`src/rtl/instr_sequencer.sv`:
```
// Instruction encoding shared with the assembler/instruction memory side,
// followed by the multi-cycle sequencer that consumes it.
//
// Instruction byte layout: {opcode[3:0], operand[3:0]}
//   regs : operand = {src[1:0], dst[1:0]}
//   imm2 : operand = {val[1:0], dst[1:0]}
//   imm4 : operand = signed 4-bit branch offset
package custom_types;

    typedef enum logic [3:0] {
        OP_ADD  = 4'h0,
        OP_SUB  = 4'h1,
        OP_AND  = 4'h2,
        OP_OR   = 4'h3,
        OP_XOR  = 4'h4,
        OP_LD   = 4'h5,
        OP_ST   = 4'h6,
        OP_JMP  = 4'h7,
        OP_BEQ  = 4'h8,
        OP_BNE  = 4'h9,
        OP_MOV  = 4'hA,
        OP_MOVI = 4'hB,
        OP_ADDI = 4'hC,
        OP_SUBI = 4'hD,
        OP_LSLI = 4'hE,
        OP_ILL  = 4'hF
    } opcode_t;

    typedef struct packed {
        logic [1:0] src;
        logic [1:0] dst;
    } regs_t;

    typedef struct packed {
        logic [1:0] val;
        logic [1:0] dst;
    } imm2_t;

    typedef union packed {
        regs_t      regs;
        imm2_t      imm2;
        logic [3:0] imm4;
    } operand_t;

    typedef struct packed {
        opcode_t  opcode;
        operand_t operand;
    } instruction_t;

    typedef enum logic [2:0] {
        FETCH         = 3'd0,
        DECODE        = 3'd1,
        EXECUTE       = 3'd2,
        MEMORY_ACCESS = 3'd3,
        WRITE_BACK    = 3'd4
    } state_t;

    typedef enum logic [2:0] {
        ALU_ADD = 3'd0,
        ALU_SUB = 3'd1,
        ALU_AND = 3'd2,
        ALU_OR  = 3'd3,
        ALU_XOR = 3'd4,
        ALU_LSL = 3'd5
    } alu_operation_t;

    typedef enum logic [1:0] {
        WB_ALU = 2'd0,
        WB_MEM = 2'd1,
        WB_REG = 2'd2,
        WB_IMM = 2'd3
    } wb_sel_t;

endpackage

// instr_sequencer: multi-cycle control FSM owning PC, IR and the Z flag.
// Ports: clk/rst (sync, active-high), en start strobe, sync instruction-memory
//   read port, alu_zero feedback; register-file / ALU / data-memory controls out.
// Latency: ALU/MOV 4 cycles, LD 5, ST 4, jumps/branches/illegal 3. en=0 stalls in FETCH.
module instr_sequencer
    import custom_types::*;
#(
    parameter int                  PC_WIDTH   = 8,
    parameter int                  DATA_WIDTH = 8,
    parameter logic [PC_WIDTH-1:0] RESET_PC   = '0
) (
    input  logic                  clk,
    input  logic                  rst,
    input  logic                  en,
    output logic [PC_WIDTH-1:0]   imem_addr,
    input  logic [7:0]            imem_rdata,
    input  logic                  alu_zero,
    output logic [2:0]            state,
    output logic [PC_WIDTH-1:0]   pc,
    output logic [7:0]            ir,
    output logic [1:0]            rf_raddr_a,
    output logic [1:0]            rf_raddr_b,
    output logic [1:0]            rf_waddr,
    output logic                  rf_we,
    output logic [2:0]            alu_op,
    output logic                  alu_b_sel,
    output logic [DATA_WIDTH-1:0] imm,
    output logic [1:0]            wb_sel,
    output logic                  dmem_re,
    output logic                  dmem_we,
    output logic                  z_flag,
    output logic                  illegal,
    output logic                  instr_done
);

    // ------------------------------------------------------------------
    // Architectural state
    // ------------------------------------------------------------------
    state_t              state_q, state_d;
    logic [PC_WIDTH-1:0] pc_q,    pc_d;
    instruction_t        ir_q,    ir_d;
    logic                z_q,     z_d;

    // ------------------------------------------------------------------
    // Decode of the held instruction; stable from EXECUTE to WRITE_BACK
    // because ir only loads in DECODE.
    // ------------------------------------------------------------------
    opcode_t        opc;
    logic           is_alu;       // result from ALU, updates Z
    logic           is_alu_imm;   // ALU B operand is the immediate
    logic           is_mov;
    logic           is_ld;
    logic           is_st;
    logic           is_flow;      // JMP/BEQ/BNE
    logic           is_ill;
    logic           br_taken;
    alu_operation_t alu_op_c;
    wb_sel_t        wb_sel_c;

    assign opc = ir_q.opcode;

    always_comb begin
        is_alu     = 1'b0;
        is_alu_imm = 1'b0;
        is_mov     = 1'b0;
        is_ld      = 1'b0;
        is_st      = 1'b0;
        is_flow    = 1'b0;
        is_ill     = 1'b0;
        br_taken   = 1'b0;
        alu_op_c   = ALU_ADD;
        wb_sel_c   = WB_ALU;
        unique case (opc)
            OP_ADD:  begin is_alu = 1'b1; alu_op_c = ALU_ADD; end
            OP_SUB:  begin is_alu = 1'b1; alu_op_c = ALU_SUB; end
            OP_AND:  begin is_alu = 1'b1; alu_op_c = ALU_AND; end
            OP_OR:   begin is_alu = 1'b1; alu_op_c = ALU_OR;  end
            OP_XOR:  begin is_alu = 1'b1; alu_op_c = ALU_XOR; end
            OP_ADDI: begin is_alu = 1'b1; is_alu_imm = 1'b1; alu_op_c = ALU_ADD; end
            OP_SUBI: begin is_alu = 1'b1; is_alu_imm = 1'b1; alu_op_c = ALU_SUB; end
            OP_LSLI: begin is_alu = 1'b1; is_alu_imm = 1'b1; alu_op_c = ALU_LSL; end
            OP_MOV:  begin is_mov = 1'b1; wb_sel_c = WB_REG; end
            OP_MOVI: begin is_mov = 1'b1; wb_sel_c = WB_IMM; end
            OP_LD:   begin is_ld  = 1'b1; wb_sel_c = WB_MEM; end
            OP_ST:   begin is_st  = 1'b1; end
            OP_JMP:  begin is_flow = 1'b1; br_taken = 1'b1;  end
            OP_BEQ:  begin is_flow = 1'b1; br_taken = z_q;   end
            OP_BNE:  begin is_flow = 1'b1; br_taken = !z_q;  end
            OP_ILL:  begin is_ill  = 1'b1; end
            default: begin is_ill  = 1'b1; end
        endcase
    end

    // Branch offset is relative to the already-incremented PC.
    logic [PC_WIDTH-1:0] br_off;
    assign br_off = {{(PC_WIDTH-4){ir_q.operand.imm4[3]}}, ir_q.operand.imm4};

    // ------------------------------------------------------------------
    // Next-state logic
    // ------------------------------------------------------------------
    always_comb begin
        state_d = state_q;
        pc_d    = pc_q;
        ir_d    = ir_q;
        z_d     = z_q;
        unique case (state_q)
            FETCH: begin
                if (en) begin
                    state_d = DECODE;
                end
            end
            DECODE: begin
                // imem_rdata now reflects the address presented in FETCH.
                ir_d    = instruction_t'(imem_rdata);
                pc_d    = pc_q + PC_WIDTH'(1);
                state_d = EXECUTE;
            end
            EXECUTE: begin
                if (is_ld || is_st) begin
                    state_d = MEMORY_ACCESS;
                end else if (is_alu || is_mov) begin
                    state_d = WRITE_BACK;
                end else begin
                    // Flow control and illegal opcodes finish here.
                    if (is_flow && br_taken) begin
                        pc_d = pc_q + br_off;
                    end
                    state_d = FETCH;
                end
            end
            MEMORY_ACCESS: begin
                state_d = is_ld ? WRITE_BACK : FETCH;
            end
            WRITE_BACK: begin
                if (is_alu) begin
                    z_d = alu_zero;
                end
                state_d = FETCH;
            end
            default: begin
                state_d = FETCH;
            end
        endcase
    end

    always_ff @(posedge clk) begin
        if (rst) begin
            state_q <= FETCH;
            pc_q    <= RESET_PC;
            ir_q    <= '0;
            z_q     <= 1'b0;
        end else begin
            state_q <= state_d;
            pc_q    <= pc_d;
            ir_q    <= ir_d;
            z_q     <= z_d;
        end
    end

    // ------------------------------------------------------------------
    // Outputs. Strobes are qualified with !rst so a reset landing in
    // MEMORY_ACCESS or WRITE_BACK cancels the side effect in that cycle.
    // ------------------------------------------------------------------
    assign imem_addr  = pc_q;
    assign state      = state_q;
    assign pc         = pc_q;
    assign ir         = ir_q;
    assign z_flag     = z_q;

    assign rf_raddr_a = ir_q.operand.regs.dst;
    assign rf_raddr_b = ir_q.operand.regs.src;
    assign rf_waddr   = ir_q.operand.regs.dst;
    assign alu_op     = alu_op_c;
    assign alu_b_sel  = is_alu_imm;
    assign imm        = {{(DATA_WIDTH-2){1'b0}}, ir_q.operand.imm2.val};
    assign wb_sel     = wb_sel_c;

    // WRITE_BACK is only reachable by instructions that write a register.
    assign rf_we      = !rst && (state_q == WRITE_BACK);
    assign dmem_re    = !rst && (state_q == MEMORY_ACCESS) && is_ld;
    assign dmem_we    = !rst && (state_q == MEMORY_ACCESS) && is_st;
    assign illegal    = !rst && (state_q == EXECUTE) && is_ill;
    assign instr_done = !rst && ((state_q == WRITE_BACK)
                              || ((state_q == MEMORY_ACCESS) && is_st)
                              || ((state_q == EXECUTE) && (is_flow || is_ill)));

endmodule
```
`config.mk`:
```
export PLATFORM = asap7
export DESIGN_NAME = instr_sequencer
export DESIGN_NICKNAME = d
export VERILOG_FILES = /design/src/rtl/instr_sequencer.sv
export SDC_FILE = /design/constraint.sdc
export NUM_CORES = 1
export LEC_CHECK = 0
export ABC_CLOCK_PERIOD_IN_PS = 680
export BUFFER_PORTS_ARGS = -buffer_cell BUFx2_ASAP7_75t_R
export CAP_MARGIN = 20
export CORE_ASPECT_RATIO = 0.75
export CORE_MARGIN = 1.2
export CORE_UTILIZATION = 40
export CORNER = WC
export CTS_CLUSTER_DIAMETER = 5
export DETAILED_ROUTE_END_ITERATION = 10
export HOLD_SLACK_MARGIN = 12.0
export PLACE_DENSITY = 0.68
export SYNTH_ARGS = -nofsm -noshare
export SYNTH_HDL_FRONTEND = slang
export SYNTH_SLANG_ARGS = --single-unit
```
`constraint.sdc`:
```
# times in ps, capacitances in fF
create_clock -name clk -period 680 [get_ports clk]
set_input_delay 68 -clock clk [delete_from_list [all_inputs] [get_ports clk]]
set_output_delay 68 -clock clk [all_outputs]
set_load 0.5 [all_outputs]
```
* Word-level counts from Yosys, hierarchy flattened
Index checks and enable logic that the tools add are counted.
** Storage, ports and cells
- Register bits :: 20
- Bits of input ports :: 12
- Output and inout port bits :: 53
- Logic and storage cells :: 76
** Cells by class
- Add/sub/neg operators :: 2
- Equality and inequality tests :: 23
- Multiplexer cells :: 19
- Reduce and logical (&&, ||, !) cells :: 27
** Operator list (number)
- 4-bit equality test (second input constant) :: 8
- 8-bit 2-to-1 mux :: 3
- 4-bit by 3-bit equality test with 1-bit output (second input constant) :: 4
- 8-bit one-hot mux with 2 select lines :: 1
- 3-bit one-hot mux with 5 select lines :: 1
- 3-bit 2-to-1 mux :: 4
- 3-bit one-hot mux with 4 select lines :: 1
- 1-bit logical AND :: 10
- 8-bit by 1-bit adder with 8-bit output (second input constant) :: 1
- 8-bit adder :: 1
- 4-bit by 2-bit equality test with 1-bit output (second input constant) :: 2
- 2-bit != test (second input constant) :: 4
- 8-bit OR reduction :: 1
- 1-bit 2-to-1 mux :: 7
- 3-bit by 2-bit equality test with 1-bit output (second input constant) :: 2
- 2-bit one-hot mux with 3 select lines :: 1
- 3-bit OR reduction :: 2
- 1-bit logical OR :: 5
- 4-bit by 1-bit equality test with 1-bit output (second input constant) :: 1
- 4-bit zero test :: 1
- 4-bit AND reduction :: 1
- 2-bit OR reduction :: 2
- 3-bit by 1-bit equality test with 1-bit output (second input constant) :: 1
- 3-bit equality test (second input constant) :: 1
- other kinds (5) :: 6

* Logic depth before layout (Yosys ltp)
Gate-level depths: netlist of run 1.
- Depth after elaboration :: 8
- Depth in mapped cells :: 12
- Depth with buffers taken out :: 11

* Worst setup path before layout of run 1
Ideal clock, no wire load.
- Path type :: reg2reg
- From :: register state_q[2], in the netlist state[2]
- To :: register pc_q[6], in the netlist imem_addr[6]
- Setup time :: 27.6 ps
- Arrival :: 562.4 ps
- Data required time :: 652.4 ps
- Setup slack :: 89.9 ps
- Stages on the path, launching flop included :: 12
- Buffers on the path :: 0
- Period minus slack after synthesis :: 590.1 ps
- Cell sequence :: DFFHQNx1 INVx4 OR3x2 OA21x2 FAx1 INVx1 AO32x1 AND3x1 OR4x1 AO21x1 XNOR2x1 AND2x4
** Between the ends
- Longest elaborated chain between the ends :: 3
- Elaborated cells on any way between the ends :: 8
- Classes of those cells :: eq/ne: 5; mux: 1; reduce/logical: 2
** RTL lines
- start: declaration :: RTL line 114 : state_t state_q, state_d;
- start signal: assignment :: RTL line 228 : state_q <= state_d;
- 3-bit by 2-bit equality test with 1-bit output / 3-bit by 1-bit equality test with 1-bit output (equally long branches) :: RTL line 181 : unique case (state_q)
- 2-bit != test (no source line) / 2-bit nonzero test (equally long branches)
- 4-bit AND reduction (no source line)
- end signal: assignment :: RTL line 229 : pc_q <= pc_d;
- end: declaration :: RTL line 115 : logic [PC_WIDTH-1:0] pc_q, pc_d;
Several ways; a longest one is shown, not always the timed one.
A chain may end at the register's enable or synchronous reset.

* Worst setup path in the final report of run 1
Same ends and word-level chain as after synthesis.

==> impl_metrics.csv, run 1 <==
group,metric,value,unit
placed_design,io_buffers,58,
timing,holdWs,34.0,ps
logic_synthesis,synthArstFlopShare,0,%
clocking,cts_max_level,1,
worst_setup_path,worst_ep_required_time,737,ps
logic_synthesis,synth_top_area_share,24.3,%
power,switching_share,31.5,%
worst_setup_path,critPathBufInv,2,
global_route,grt_util_all_layers,5.88,%
route,length_of_routed_wiring_on_m2,203,um
clocking,cts_tree,"done",
floorplanning,top_level_ports,65,
floorplanning,initial_core_util,41.8,%
hold_path,worstHoldPathType,"in -> reg",
worst_setup_path,reg2reg_depth,11,
timing,timing_worst_slew_pin_value,191,ps
clocking,cts.reportedPaths.clkPinSlew,57,ps
timing,final.period_utilization,91.3,%
worst_setup_path,regToRegStartpoint,"state[2]",
worst_setup_path,critical_path_class,"reg -> reg",
cells_and_area,fin_util,46.4,%
hold_path,worstHoldPathCells,2,
route,total_wirelength_of_the_detailed_routed_design,496,um
timing,final_count_of_pins_violating_max_slew,0,
logic_synthesis,synth_area_leaders,"DFFHQNx1_ASAP7_75t_R (24%), BUFx2_ASAP7_75t_R (12%), OA211x2_ASAP7_75t_R (6.3%)",
timing,timing.final.crit_period,621,ps
logic_synthesis,yosys.cell_types.count,39,
route,routedWlPerCell,1.73,um
logic_synthesis,synthesis.instances,213,
timing,clock-skew-final,7.35,ps
job,max_cap_viol_count,0,
timing,max_clock_freq,1610,MHz
clocking,cts-buffers-inserted,3,
power,power.share.combinational,27.2,%
logic_synthesis,netlist_area,24.0,sq um
worst_setup_path,library_cell_contributing_the_largest_single_delay_on_the_critical_path,"DFFHQNx1_ASAP7_75t_R",
power,leakage,375,nW
route,detailroute.via_count,1827,
route,detail-route-antenna-nets,0,
worst_setup_path,critical_path.endpoint_type,"flop",
timing,slew_headroom,40.4,%
worst_setup_path,r2r_end,"imem_addr[6]",
clocking,cts_hold_buf,0,
hold_path,hold_path_end,"state[0]",
worst_setup_path,worst-r2r-setup-slack,59,ps
power,p_int,41.7,uW
cells_and_area,fin_nets,253,
logic_synthesis,synthesis_stage_register_bit_count,20,
route,drc_errors,0,
cells_and_area,flow.area_growth_from_synthesis,10.9,%
timing,setup_repair_after_global_routing_missed_its_margin,"false",
timing,final_hold_violation_count,0,
placed_design,gp_congestion,0.563,
route,wl_m4,65,um
route,vias_per_cell,6.37,
route,drt_iter0_markers,32,
timing,aggregate_negative_setup_slack,0,ps
status,status,"finished, final reports clean",
cells_and_area,stdcell_count,287,
floorplanning,core.rowCount,24,
worst_setup_path,critPathMaxFanout,6,
power,clock_network_power_share,21.6,%
global_route,first_global_vias,1682,
logic_synthesis,synth_top_flop_cell,"DFFHQNx1_ASAP7_75t_R",
cells_and_area,antenna-diode-count,0,
logic_synthesis,total_number_of_yosys_warnings,1,
route,drt_pass1_iterations,4,
worst_setup_path,crit_chain,"INVx4, OR3x2, OA21x2, FAx1, INVx1, AO32x1, AND3x1, OR4x1, AO21x1, XNOR2x1, AND2x4",
logic_synthesis,portion_of_the_post_synthesis_area_used_by_sequential_elements,24.3,%
worst_setup_path,worst_path_dominant_cell_family,"simple AND/OR/NAND/NOR gates",
timing,timing.final.setup_violations,0,
logic_synthesis,synth.avg_cell_area,0.113,sq um
clocking,clk_path_buf_depth,2,
global_route,first_pass_grt_wire_length,766,um
floorplanning,die_x,11.3,um
clocking,clock_latency,72,ps
clocking,cts.repair_timing.setup_buffer_count,0,
placed_design,post-place-cells,283,
power,peakVddDrop,0.580,mV
power,power_density,2310,nW/um^2
logic_synthesis,ys_top_cells_by_count,"BUFx2_ASAP7_75t_R (40), DFFHQNx1_ASAP7_75t_R (20), INVx1_ASAP7_75t_R (19), NAND2x1_ASAP7_75t_R (17)",
route,dr_wl_m3,191,um
clocking,cts_resized,0,
worst_setup_path,crit_arrival,679,ps
worst_setup_path,timing.critical_path.slowest_cell_delay,127,ps
logic_synthesis,synth.most_common_cell,"BUFx2_ASAP7_75t_R",
hold_path,worst_hold_startpoint,"rst",
clocking,numClockSinks,20,
cells_and_area,share_of_cells_above_drive_strength_1,46.0,%
power,switchingPower,19.4,uW
floorplanning,core,57.4,sq um
power,power.sequential.fraction,51.2,%
global_route,grt_overflow_total,0,
logic_synthesis,largest_area_contributor_in_the_netlist,"DFFHQNx1_ASAP7_75t_R",
global_route,grt_start_max_net_pins,18,
clocking,cts_root_buffer,"BUFx2_ASAP7_75t_R",
worst_setup_path,cp-start-kind,"flop",
floorplanning,die_ht,9.11,um
floorplanning,die_area,103,sq um
placed_design,place.detailed.hpwl,402,um
## cell type report
cell class,count,area [sq um]
clock buffers,3,0.219
clock inverters,1,0.0729
fillers,324,30.8
inverters,28,1.53
multi-input cells,120,12.8
flip-flops and latches,20,5.83
well taps,48,1.40
tie cells,6,0.262
repair buffers,61,4.45
## power by group through the flow
stage	clock network (mW)	registers, mW	logic [mW]
after floorplan	0	0.0317	0.0164
after global placement	0	0.0327	0.0169
after detailed placement	0	0.0327	0.0168
after CTS	0.0137	0.0315	0.0169
after global routing	0.0145	0.0317	0.0178
final	0.0133	0.0315	0.0168
## worst max-delay path by stage
stage | from | endpoint | slack [ps] | cells after the start
3_5_place_dp | state[2] | imem_addr[6] | 65 | 11
4_1_cts | state[2] | imem_addr[6] | 60 | 11
6_report | state[2] | imem_addr[6] | 59 | 11
3_3_place_gp | state[2] | imem_addr[6] | 69 | 11
2_1_floorplan | state[2] | imem_addr[6] | 90 | 11
5_1_grt | state[2] | imem_addr[6] | 39 | 11
## cell families after synthesis
logic type / synth area share, %
flops: 24.3
simple gates: 27.2
xor+xnor: 4.19
fa+ha+maj: 1.95
buf+inv: 21.9
other cells: 0.182
compound gates: 20.2
## routing by layer
layer,vias to the layer above,share of wire (%),global-route usage (%)
M1,721,-,-
M2,949,41,13.7
M3,123,39,9.52
M4,34,13,3.09
M5,0,7.3,2.63
M6,0,0,0
M7,-,0,0
## flip-flops by register name, indices dropped and copies added (netlist names)
name       flops
imem_addr      8
ir             2
opc            4
z_flag         1
imm            2
state          3
## through the flow
step	power (mW)	instance area [sq um]	setup WS, ps
after floorplan	0.0481	24.2	89.9
after global placement	0.0495	26.3	68.7
after detailed placement	0.0495	26.3	64.8
after CTS	0.0622	26.6	59.6
after global routing	0.0640	26.6	38.9
final	0.0615	26.6	58.9
## cell usage in the layout, fill, tap and decap left out, drive strengths merged, types with 7 or more instances in the layout
master	count
NAND2	17
OR3	14
AO21	10
OA211	13
NOR2	8
BUF	64
OR4	7
AND2	7
INV	29
DFFHQN	20
Power figures use the tool's default switching activity.
==> inputs of run 2 (changes only) <==
- ABC_CLOCK_PERIOD_IN_PS: 680 -> 565
- CORE_ASPECT_RATIO: 0.75 -> 1.75
- PLACE_DENSITY: 0.68 -> 0.7
- clock period: 680 -> 565 ps (I/O delays scaled with it)
==> impl_metrics.csv, run 2 (synthesized netlist as in run 1, its figures left out) <==
group,metric,value,unit
clocking,cts_resized,0,
global_route,grt_util_all_layers,6.11,%
timing,setup_repair_after_global_routing_missed_its_margin,"true",
global_route,grt_overflow_total,0,
power,leakage,386,nW
global_route,first_global_vias,1765,
worst_setup_path,worst_ep_required_time,624,ps
power,switchingPower,23.7,uW
clocking,cts_tree,"done",
timing,timing_worst_slew_pin_value,117,ps
floorplanning,top_level_ports,65,
worst_setup_path,library_cell_contributing_the_largest_single_delay_on_the_critical_path,"DFFHQNx1_ASAP7_75t_R",
worst_setup_path,worst_path_dominant_cell_family,"simple AND/OR/NAND/NOR gates",
route,detailroute.via_count,1879,
cells_and_area,layout.filler_cells,334,
cells_and_area,mostFrequentLayoutCells,"BUFx2_ASAP7_75t_R (72), DFFHQNx1_ASAP7_75t_R (20), INVx1_ASAP7_75t_R (19)",
worst_setup_path,crit_arrival,612,ps
timing,timing.final.crit_period,554,ps
cells_and_area,fin_nets,261,
worst_setup_path,critPathBufInv,2,
cells_and_area,largest_reg_flops,8,
timing,max_clock_freq,1810,MHz
timing,aggregate_negative_setup_slack,0,ps
clocking,cts.reportedPaths.clkPinSlew,58,ps
power,power.share.combinational,28.9,%
clocking,cts-buffers-inserted,3,
power,power_density,2670,nW/um^2
job,max_cap_viol_count,0,
worst_setup_path,cp-start-kind,"flop",
cells_and_area,fin_util,48.4,%
clocking,clock_latency,71,ps
worst_setup_path,crit_chain,"INVx8, OR3x2, OA21x2, FAx1, BUFx2, AOI22x1, AND3x1, OR4x1, AO21x1, XNOR2x1, AND2x4",
cells_and_area,multi_input_comb_area,12.8,sq um
status,status,"finished, final reports clean",
timing,clock-skew-final,6.27,ps
floorplanning,die_area,104,sq um
route,drt_pass1_iterations,3,
floorplanning,initial_core_util,41.6,%
timing,final.period_utilization,98.0,%
clocking,clk_path_buf_depth,2,
route,routedWlPerCell,1.67,um
worst_setup_path,timing.critical_path.slowest_cell_delay,121,ps
power,clock_network_power_share,21.4,%
clocking,cts_hold_buf,0,
worst_setup_path,critical_path_class,"reg -> reg",
cells_and_area,antenna-diode-count,0,
clocking,cts_max_level,1,
worst_setup_path,critical_path.endpoint_type,"flop",
route,total_wirelength_of_the_detailed_routed_design,536,um
global_route,grt_start_max_net_pins,18,
power,p_int,50.7,uW
timing,timing.final.setup_violations,0,
floorplanning,core.rowCount,37,
power,peakVddDrop,1.16,mV
floorplanning,die_x,8.25,um
route,drc_errors,0,
timing,final_count_of_pins_violating_max_slew,0,
floorplanning,die_ht,12.6,um
route,detail-route-antenna-nets,0,
cells_and_area,flow.area_growth_from_synthesis,16.5,%
timing,holdWs,22.3,ps
cells_and_area,layout.cells.most_common,"BUFx2_ASAP7_75t_R",
worst_setup_path,critPathMaxFanout,5,
timing,final_hold_violation_count,0,
clocking,numClockSinks,20,
cells_and_area,share_of_cells_above_drive_strength_1,47.8,%
timing,slew_headroom,63.3,%
cells_and_area,area.sequential,5.83,sq um
floorplanning,core,57.7,sq um
power,power.sequential.fraction,49.8,%
placed_design,io_buffers,58,
power,switching_share,31.7,%
hold_path,worstHoldPathType,"in -> reg",
clocking,cts.repair_timing.setup_buffer_count,0,
worst_setup_path,worst-r2r-setup-slack,11,ps
global_route,first_pass_grt_wire_length,817,um
placed_design,place.detailed.hpwl,446,um
route,vias_per_cell,5.85,
clocking,cts_root_buffer,"BUFx2_ASAP7_75t_R",
route,drt_iter0_markers,32,
placed_design,gp_congestion,0.499,
## run 2: cell type report
cell class              count  area share, %
repair buffers             69           18.0
tie cells                   6          0.939
clock inverters             1          0.261
clock buffers               3          0.782
multi-input cells         120           46.0
inverters                  28           5.48
flip-flops and latches     20           20.9
well taps                  74           7.72
## run 2: worst register-to-register path: cells and delay by family (launching register included)
kind	cells	stage delay, ps
buffers and inverters	2	71
adders and majority gates	1	47
xor gates and xnor gates	1	21
AOI/OAI and AO/OA	3	103
and+or+nand+nor	4	179
DFF	1	121
## run 2: path summary, 6_finish.rpt
check / cells past startpoint / startpoint / end
setup / recovery: 11 / state[0] / imem_addr[6]
hold / removal: 2 / rst / state[0]
setup reg to reg: 11 / state[0] / imem_addr[6]
hold reg to reg: 2 / imem_addr[7] / imem_addr[7]
## run 2: per-stage QoR
stage | area (sq um) | total power [mW] | setup slack (ps) | cells
floorplan | 24.2 | 0.0578 | -12.2 | 218
global placement | 27.7 | 0.0602 | 21.6 | 317
detailed placement | 27.7 | 0.0603 | 14.8 | 317
CTS | 27.9 | 0.0753 | 10.8 | 321
global route | 27.9 | 0.0773 | -5.38 | 321
finish | 27.9 | 0.0747 | 11.2 | 321
## run 2: power by group through the flow
stage | Clock [mW] | Combinational, mW | Sequential (mW)
6_report | 0.0160 | 0.0216 | 0.0372
5_1_grt | 0.0172 | 0.0227 | 0.0373
4_1_cts | 0.0164 | 0.0217 | 0.0372
3_5_place_dp | 0 | 0.0217 | 0.0386
3_3_place_gp | 0 | 0.0216 | 0.0386
2_1_floorplan | 0 | 0.0196 | 0.0381
## run 2: routing by layer
layer	track usage (%)	wire length (um)	up-vias
M7	0	0	-
M6	0	0	0
M5	3.26	37	0
M4	1.67	41	39
M3	14.3	294	119
M2	10.1	163	985
M1	-	-	736
==> inputs of run 3 (changes only) <==
- CTS_BUF_LIST: not set -> BUFx8_ASAP7_75t_R
==> impl_metrics.csv, run 3 (synthesized netlist as in run 1, its figures left out) <==
group,metric,value,unit
timing,setup_repair_after_global_routing_missed_its_margin,"false",
worst_setup_path,critPathMaxFanout,5,
global_route,grt_util_all_layers,6.15,%
clocking,numClockSinks,20,
clocking,clk_path_buf_depth,2,
timing,final.period_utilization,96.5,%
floorplanning,die_ht,12.6,um
global_route,first_pass_grt_wire_length,819,um
timing,timing.final.setup_violations,0,
worst_setup_path,critical_path_class,"reg -> reg",
timing,slew_headroom,64.1,%
timing,clock-skew-final,2.37,ps
power,p_int,60.8,uW
clocking,cts_max_level,1,
route,vias_per_cell,5.73,
placed_design,place.detailed.hpwl,446,um
cells_and_area,largest_reg_flops,8,
power,power.share.combinational,25.2,%
clocking,cts_tree,"done",
timing,timing_worst_slew_pin_value,115,ps
worst_setup_path,critical_path.endpoint_type,"flop",
worst_setup_path,reg2reg_depth,11,
clocking,cts_resized,0,
cells_and_area,layout.filler_cells,329,
clocking,cts.reportedPaths.clkPinSlew,24,ps
route,drt_iter0_markers,45,
clocking,cts-buffers-inserted,3,
cells_and_area,flow.area_growth_from_synthesis,17.8,%
global_route,grt_start_max_net_pins,18,
clocking,cts_root_buffer,"BUFx8_ASAP7_75t_R",
cells_and_area,share_of_cells_above_drive_strength_1,47.8,%
worst_setup_path,timing.critical_path.to,"imem_addr[6]",
power,power_density,3020,nW/um^2
worst_setup_path,worst_ep_required_time,615,ps
floorplanning,die_x,8.25,um
worst_setup_path,regToRegStartpoint,"state[0]",
cells_and_area,layout.cells.most_common,"BUFx2_ASAP7_75t_R",
floorplanning,core,57.7,sq um
worst_setup_path,timing.critical_path.slowest_cell_delay,111,ps
cells_and_area,mostFrequentLayoutCells,"BUFx2_ASAP7_75t_R (69), DFFHQNx1_ASAP7_75t_R (20), INVx1_ASAP7_75t_R (19)",
worst_setup_path,worst-r2r-setup-slack,20,ps
power,leakage,393,nW
worst_setup_path,r2r_end,"imem_addr[6]",
worst_setup_path,library_cell_contributing_the_largest_single_delay_on_the_critical_path,"DFFHQNx1_ASAP7_75t_R",
clocking,cts_hold_buf,0,
timing,max_clock_freq,1830,MHz
timing,holdWs,38.8,ps
route,drt_pass1_iterations,3,
worst_setup_path,cp-start-kind,"flop",
placed_design,post-place-ws,14.8,ps
power,power.sequential.fraction,43.9,%
clocking,clock_latency,64,ps
route,drc_errors,0,
job,max_cap_viol_count,0,
placed_design,io_buffers,58,
route,detail-route-antenna-nets,0,
status,status,"finished, final reports clean",
cells_and_area,fin_util,49.0,%
floorplanning,initial_core_util,41.6,%
timing,final_hold_violation_count,0,
placed_design,gp_congestion,0.499,
floorplanning,die_area,104,sq um
cells_and_area,antenna-diode-count,0,
hold_path,worstHoldPathType,"in -> reg",
power,total_power,85.4,uW
global_route,first_global_vias,1763,
route,routedWlPerCell,1.66,um
timing,aggregate_negative_setup_slack,0,ps
timing,timing.final.crit_period,545,ps
worst_setup_path,crit_arrival,595,ps
cells_and_area,fin_nets,261,
timing,layout_setup_ws,19.6,ps
floorplanning,core.rowCount,37,
floorplanning,top_level_ports,65,
timing,final_count_of_pins_violating_max_slew,0,
power,clock_network_power_share,30.9,%
worst_setup_path,cp-startpoint,"state[0]",
route,total_wirelength_of_the_detailed_routed_design,534,um
power,switching_share,28.4,%
worst_setup_path,crit_chain,"INVx8, OR3x2, OA21x2, FAx1, BUFx2, AOI22x1, AND3x1, OR4x1, AO21x1, XNOR2x1, AND2x4",
route,detailroute.via_count,1840,
global_route,grt_overflow_total,0,
power,peakVddDrop,1.90,mV
power,switchingPower,24.2,uW
clocking,cts.repair_timing.setup_buffer_count,0,
==> run 3: how the worst min path moves through the flow <==
stage                        from       end  slack (ps)  depth (start not counted)
CTS                           rst  state[0]          40                          2
floorplan                      en  state[0]          83                          3
finish                        rst  state[0]          39                          2
global route        imem_rdata[5]    opc[1]          39                          2
global placement              rst  state[0]         112                          2
detailed placement            rst  state[1]         112                          2
==> run 3: metal layers <==
layer	GRT usage (%)	wire [um]
M5	3.26	37
M7	0	0
M3	14.2	292
M4	1.79	47
M2	10.3	156
M6	0	0
==> run 3: power groups by stage <==
stage	Clock (mW)	Combinational (mW)	Sequential (mW)
after floorplan	0	0.0196	0.0381
after global placement	0	0.0216	0.0386
after detailed placement	0	0.0217	0.0386
after CTS	0.0266	0.0217	0.0375
after global routing	0.0278	0.0228	0.0376
final	0.0264	0.0215	0.0375
==> run 3: area by class of cell <==
type	count	area [sq um]	area share, %
multi-input combinational	120	12.8	45.5
sequential	20	5.83	20.6
timing repair buffer	69	5.03	17.8
tap	74	2.16	7.64
inverter	28	1.53	5.42
clock buffer	3	0.525	1.86
tie	6	0.262	0.929
clock inverter	1	0.0729	0.258
==> run 3: worst max-delay path: cells and delay by family (launching register included) <==
family,cells,cell delay [ps]
and+or+nand+nor,4,179
DFF,1,111
AOI/OAI and AO/OA,3,102
buffers and inverters,2,70
adders and majority gates,1,46
xor gates and xnor gates,1,21
==> run 3: per-stage QoR <==
stage	cell area (sq um)	std cells
after global routing	28.3	321
final	28.3	321
after floorplan	24.2	218
after detailed placement	27.7	317
after CTS	28.3	321
after global placement	27.7	317
